File: src/rtl/phase_branch_tracker.sv
// phase_branch_tracker
//   Per-channel max/min branch selector for the phase-recovery path. On each
//   accepted phase-found strobe, each channel keeps following the candidate
//   (max or min position) that is circularly closest to the previously chosen
//   position. Optional hysteresis, range checking, a 2-stage pipeline, a
//   restart/re-seed path and dropped-strobe reporting.
//
// Ports
//   alg_clk      clock
//   alg_rst      synchronous active-high reset
//   restart      synchronous re-seed request, flushes the pipeline
//   update       single-cycle phase-found strobe
//   pos_max      max candidates, channel k at [k*PW +: PW]
//   pos_min      min candidates, same packing
//   max_sel      per channel: max branch selected
//   min_sel      per channel: min branch selected
//   sel_valid    one-cycle pulse when the selections update
//   ref_pos      tracked reference position per channel
//   range_err    per channel: a candidate was >= PERIOD on the last decision
//   busy         pipeline holds an accepted update
//   drop_sticky  an update arrived while busy (cleared by restart)
module phase_branch_tracker #(
  parameter int unsigned NCH    = 2,
  parameter int unsigned PW     = 12,
  parameter int unsigned PERIOD = 3600,
  parameter int unsigned HYST   = 0
) (
  input  logic              alg_clk,
  input  logic              alg_rst,
  input  logic              restart,
  input  logic              update,
  input  logic [NCH*PW-1:0] pos_max,
  input  logic [NCH*PW-1:0] pos_min,
  output logic [NCH-1:0]    max_sel,
  output logic [NCH-1:0]    min_sel,
  output logic              sel_valid,
  output logic [NCH*PW-1:0] ref_pos,
  output logic [NCH-1:0]    range_err,
  output logic              busy,
  output logic              drop_sticky
);

  // Distances need one bit beyond a position; hysteresis compare one more.
  localparam int unsigned DW = PW + 1;
  localparam int unsigned CW = PW + 2;

  typedef enum logic [0:0] {
    SEED  = 1'b0,
    TRACK = 1'b1
  } state_t;

  state_t state_q, state_d;

  logic accept_c;

  // Stage-1 registers
  logic                    s1_v;
  logic                    s1_seed;
  logic [NCH*PW-1:0]       s1_max;
  logic [NCH*PW-1:0]       s1_min;
  logic [NCH-1:0][DW-1:0]  s1_dmax;
  logic [NCH-1:0][DW-1:0]  s1_dmin;
  logic [NCH-1:0]          s1_rerr;

  // Stage-1 combinational results
  logic [NCH-1:0][DW-1:0]  dmax_c;
  logic [NCH-1:0][DW-1:0]  dmin_c;
  logic [NCH-1:0]          rerr_c;

  // Stage-2 decision
  logic [NCH-1:0]          max_sel_c;
  logic [NCH-1:0]          min_sel_c;
  logic [NCH*PW-1:0]       ref_pos_c;

  // Circular distance min(|a-b|, PERIOD-|a-b|) for in-range positions.
  function automatic logic [DW-1:0] circ_dist(input logic [PW-1:0] a,
                                              input logic [PW-1:0] b);
    logic [DW-1:0] d;
    logic [DW-1:0] w;
    d = (a >= b) ? (DW'(a) - DW'(b)) : (DW'(b) - DW'(a));
    w = DW'(PERIOD) - d;
    return (w < d) ? w : d;
  endfunction

  // A strobe is taken only when idle; restart discards a coincident strobe.
  assign accept_c = update & ~busy & ~restart;

  // FSM state register
  always_ff @(posedge alg_clk) begin
    if (alg_rst) state_q <= SEED;
    else         state_q <= state_d;
  end

  // FSM next state
  always_comb begin
    state_d = state_q;
    if (restart)       state_d = SEED;
    else if (accept_c) state_d = TRACK;
  end

  // Range check and distances to the current reference
  always_comb begin
    dmax_c = '0;
    dmin_c = '0;
    rerr_c = '0;
    for (int k = 0; k < int'(NCH); k++) begin
      rerr_c[k] = (DW'(pos_max[k*PW +: PW]) >= DW'(PERIOD)) ||
                  (DW'(pos_min[k*PW +: PW]) >= DW'(PERIOD));
      dmax_c[k] = circ_dist(pos_max[k*PW +: PW], ref_pos[k*PW +: PW]);
      dmin_c[k] = circ_dist(pos_min[k*PW +: PW], ref_pos[k*PW +: PW]);
    end
  end

  // Stage 1: capture candidates, distances and seed flag
  always_ff @(posedge alg_clk) begin
    if (alg_rst || restart) begin
      s1_v    <= 1'b0;
      s1_seed <= 1'b0;
      s1_max  <= '0;
      s1_min  <= '0;
      s1_dmax <= '0;
      s1_dmin <= '0;
      s1_rerr <= '0;
    end else begin
      s1_v <= accept_c;
      if (accept_c) begin
        s1_seed <= (state_q == SEED);
        s1_max  <= pos_max;
        s1_min  <= pos_min;
        s1_dmax <= dmax_c;
        s1_dmin <= dmin_c;
        s1_rerr <= rerr_c;
      end
    end
  end

  // Stage-2 branch decision per channel
  always_comb begin
    max_sel_c = max_sel;
    min_sel_c = min_sel;
    ref_pos_c = ref_pos;
    for (int k = 0; k < int'(NCH); k++) begin
      if (s1_rerr[k]) begin
        // A seed with a bad candidate leaves the channel unselected.
        if (s1_seed) begin
          max_sel_c[k]         = 1'b0;
          min_sel_c[k]         = 1'b0;
          ref_pos_c[k*PW +: PW] = '0;
        end
      end else if (s1_seed || (!max_sel[k] && !min_sel[k])) begin
        max_sel_c[k]         = 1'b1;
        min_sel_c[k]         = 1'b0;
        ref_pos_c[k*PW +: PW] = s1_max[k*PW +: PW];
      end else if (max_sel[k]) begin
        if ((CW'(s1_dmin[k]) + CW'(HYST)) < CW'(s1_dmax[k])) begin
          max_sel_c[k]         = 1'b0;
          min_sel_c[k]         = 1'b1;
          ref_pos_c[k*PW +: PW] = s1_min[k*PW +: PW];
        end else begin
          ref_pos_c[k*PW +: PW] = s1_max[k*PW +: PW];
        end
      end else begin
        if ((CW'(s1_dmax[k]) + CW'(HYST)) < CW'(s1_dmin[k])) begin
          max_sel_c[k]         = 1'b1;
          min_sel_c[k]         = 1'b0;
          ref_pos_c[k*PW +: PW] = s1_max[k*PW +: PW];
        end else begin
          ref_pos_c[k*PW +: PW] = s1_min[k*PW +: PW];
        end
      end
    end
  end

  // Stage 2: registered outputs, held between sel_valid pulses
  always_ff @(posedge alg_clk) begin
    if (alg_rst) begin
      max_sel   <= '0;
      min_sel   <= '0;
      ref_pos   <= '0;
      range_err <= '0;
      sel_valid <= 1'b0;
    end else if (restart) begin
      sel_valid <= 1'b0;
    end else begin
      sel_valid <= s1_v;
      if (s1_v) begin
        max_sel   <= max_sel_c;
        min_sel   <= min_sel_c;
        ref_pos   <= ref_pos_c;
        range_err <= s1_rerr;
      end
    end
  end

  // Busy covers the two cycles after acceptance; drops are sticky
  always_ff @(posedge alg_clk) begin
    if (alg_rst || restart) begin
      busy        <= 1'b0;
      drop_sticky <= 1'b0;
    end else begin
      busy <= accept_c | s1_v;
      if (update && busy) drop_sticky <= 1'b1;
    end
  end

endmodule
File: config.mk
export PLATFORM = asap7
export DESIGN_NAME = phase_branch_tracker
export DESIGN_NICKNAME = d
export VERILOG_FILES = /design/src/rtl/phase_branch_tracker.sv
export SDC_FILE = /design/constraint.sdc
export NUM_CORES = 1
export LEC_CHECK = 0
export ABC_AREA = 0
export BUFFER_PORTS_ARGS = -buffer_cell BUFx4_ASAP7_75t_R
export CAP_MARGIN = 20
export CORE_UTILIZATION = 30
export CORNER = BC
export CTS_CLUSTER_SIZE = 20
export DETAILED_ROUTE_END_ITERATION = 16
export PLACE_DENSITY_LB_ADDON = 0.05
export SYNTH_ARGS = -nofsm -noshare
export SYNTH_HDL_FRONTEND = slang
export SYNTH_SLANG_ARGS = --single-unit
File: constraint.sdc
# times in ps, capacitances in fF
create_clock -name alg_clk -period 435 [get_ports alg_clk]
set_input_delay 43.5 -clock alg_clk [delete_from_list [all_inputs] [get_ports alg_clk]]
set_output_delay 43.5 -clock alg_clk [all_outputs]
set_load 5 [all_outputs]
==> impl_metrics.toml <==
[sta]
fmax_ghz = 2.406
fin_skew_ps = 12.36
finalCriticalPeriod_ps = 415.7
slew_headroom_pct = 46.91
fin_crit_sh_pct = 95.57
finalSetupTns_ps = 0
hold_violations = 0
worst_pin_slew_ps = 169.9
report.final.slew_viol_count = 0
setup_viol = 0
rsz0062_at_grt = "false"
holdWs_ps = 8.235

[synth]
ys_types = 45
syn_avg_cell_area_sq_um = 0.1202
synthesis.nets = 1626
synthAdderAreaFrac_pct = 2.150
synth_compound_gate_area_share_pct = 32.82
synth_top_cell_by_area = "DFFHQNx1"
synth_top_area_share_pct = 20.65
synth.ff_latch_count = 134
synth_top_flop_cell = "DFFHQNx1"
yosysSeqAreaShare_pct = 20.65
ys_top_cells_by_count = "INVx1, DFFHQNx1, OA211x2"
async_flop_share_pct = 0
synth_comb_area_leader = "compound AO/OA/AOI/OAI gates"
netlist_area_sq_um = 189.2
yosysWarnings = 1
yosys.cell_count.top_type = "INVx1"
syn_inst = 1574
yosys.area_share.simple_pct = 26.39
yosys.area_share.xor_xnor_pct = 9.964
synthTopCellsByArea = "DFFHQNx1, OA211x2, XOR2x2"

[critical_path]
startpoint_type = "flop"
critPathMaxStageDelay_ps = 56
reg2reg_setup_slack_ps = 19
cp-startpoint = "ref_pos[21]"
critPathKind = "flop to flop"
reg2regPathDepth = 12
path_delay_family = "simple AND/OR/NAND/NOR gates"
r2r_start = "ref_pos[21]"
slowest_stage = "DFFHQNx1"
cp_common_cell = "AND3x1"
worstReg2RegEnd = "s1_dmax[16]"
cp.depth = 12
path_cells = "XOR2x2 -> AND3x1 -> AND3x1 -> AOI221x1 -> BUFx3 -> OR2x2 -> AO32x1 -> OR4x2 -> NAND2x1 -> AND4x1 -> OA21x2 -> OA31x2"
crit_path_end = "s1_dmax[16]"
crit_path_max_fanout = 15
required_ps = 482
arrival_ps = 463
critPathCaptureType = "flop"
critical_path_buf_inv_count = 1

[floorplanning]
start_util_pct = 30.40
die-area_sq_um = 735.1
die_height_microns = 27.11
rows = 92
die_x_microns = 27.11
io_pins = 85
core_area_sq_um = 622.4

[clocking]
clkTransAtPathRegs_ps = 11
worstSkewPairLatency_ps = 66
cts.path.max_buffers = 2
cts_tree = "done"
h-tree-depth = 4
cts.sink_count = 134
cts_buffers = 17
root_buffer = "BUFx8"

[worst_hold_path]
hold_path.class = "input port to flop"

[global_route]
m3_usage_pct = 14.49
grt_most_used_layer = "M2"
m4_usage_pct = 2.408
grtUsageTotal_pct = 8.688
grt_pass1_wl_microns = 7824
grt_pass1_vias = 12659
grt_util_m2_pct = 24.22
grt_max_degree = 80
grt_overflow_total = 0

[layout]
multi_input_area_sq_um = 135.0
ff_latch_area_sq_um = 39.07
num_antenna_cells = 0
final_nets = 1655
n_fill_cell = 3005
drive_gt1_share_pct = 43.19
area_delta_synth_final_pct = 8.916

[drt]
drtIter0Drc = 278
routed_via_density = 8.017
via_count = 14431
drc_errors = 0
dr.pass1.iters = 5
wirelength_microns = 5337
ant_nets = 0
wire_per_inst_microns = 2.965

[pwr]
p_leak_uw = 0.1438
ir_drop_mv = 2.574
pwr_density_cell_nw_per_um2 = 8329

[run_status]
outcome = "completed"

[place]
io_buffers = 84
dp_hpwl_microns = 4138
gp_congestion = 0.5801

[job]
max_cap_violations = 0
## routing by layer
layer | wire length, microns | vias to the layer above
M3 | 2191 | 550
M1 | - | 5628
M5 | 80 | 0
M4 | 336 | 62
M6 | 0 | 0
M7 | 0 | -
M2 | 2728 | 8191
## metrics by stage
| stage | setup slack, ps | instances | utilization, % | area, sq um | power, uW |
|---|---|---|---|---|---|
| 4_1_cts | 10.71 | 1800 | 33.11 | 206.1 | 1728 |
| 5_1_grt | 8.087 | 1800 | 33.11 | 206.1 | 1768 |
| 2_1_floorplan | 53.09 | 1574 | - | 189.2 | 934.3 |
| 6_report | 19.29 | 1800 | 33.11 | 206.1 | 1716 |
| 3_3_place_gp | 17.38 | 1766 | 31.74 | 197.6 | 1008 |
| 3_5_place_dp | 11.75 | 1766 | 31.74 | 197.6 | 1008 |
## registers in the layout (all words and copies together), names as in the netlist, 2 cells and up
name and cells:
min_sel 2, s1_dmax 24, max_sel 2, s1_min 24
s1_max 24, s1_rerr 2, ref_pos 24, range_err 2
s1_dmin 24
## area by class of cell
| class | instances | share of cell area (%) |
|---|---|---|
| multi-input cells | 1180 | 65.49 |
| clock inverters | 11 | 0.8985 |
| repair buffers | 119 | 5.688 |
| flip-flops and latches | 134 | 18.96 |
| well taps | 184 | 2.604 |
| clock buffers | 21 | 3.148 |
| inverters | 151 | 3.205 |
## kinds of logic (layout without fill, tap and decap cells)
kind of cell / count (synthesis) / in the layout
simple gates: 539 / 539
buf+inv: 260 / 302
flops: 134 / 134
xor+xnor: 117 / 117
compound gates: 493 / 493
fa+ha+maj: 31 / 31
## worst reg2reg max path, delay by kind of cell, from the launching register on
kind                   cells  stage delay [ps]
AO/OA/AOI/OAI              4               88
buffers and inverters      1               31
AND/OR/NAND/NOR            6              187
XOR/XNOR                   1               36
flip-flops                 1               56
## worst min-delay path by stage
stage | end | slack [ps] | cells past startpoint | from
detailed placement | state_q | 36 | 1 | state_q
floorplan | state_q | 35 | 1 | state_q
global placement | state_q | 36 | 1 | state_q
finish | min_sel[1] | 8 | 3 | alg_rst
global route | s1_dmin[0] | 6 | 3 | update
CTS | min_sel[1] | 2 | 3 | alg_rst
## placed cells by master (no fill, tap or decap), types with 23 or more instances in the layout
cell,count
DFFHQNx1,134
AND3x1,55
NAND2x1,89
AOI211x1,38
AND2x2,96
AO21x1,77
AOI21x1,50
AND4x1,23
XOR2x2,65
BUFx3,31
OR2x2,57
NOR2x1,66
BUFx4,84
MAJx2,31
INVx1,151
XNOR2x2,46
OA21x2,92
OR3x1,92
OA211x2,103
## power breakdown
part           switching [uW]  leakage, uW  internal [uW]
sequential               16.2       0.0219            490
combinational             258        0.114            229
clock                     268      0.00756            455
## repair_timing
| action | 4_1_cts | 5_1_grt |
|---|---|---|
| hold buffers | 2 | 0 |
| setup endpoints to repair | 0 | 1 |
| setup buffers | 0 | 0 |
| gates resized for setup | 0 | 1 |
| endpoints found under the hold margin | 2 | 0 |
(Power assumes the default switching activity.)
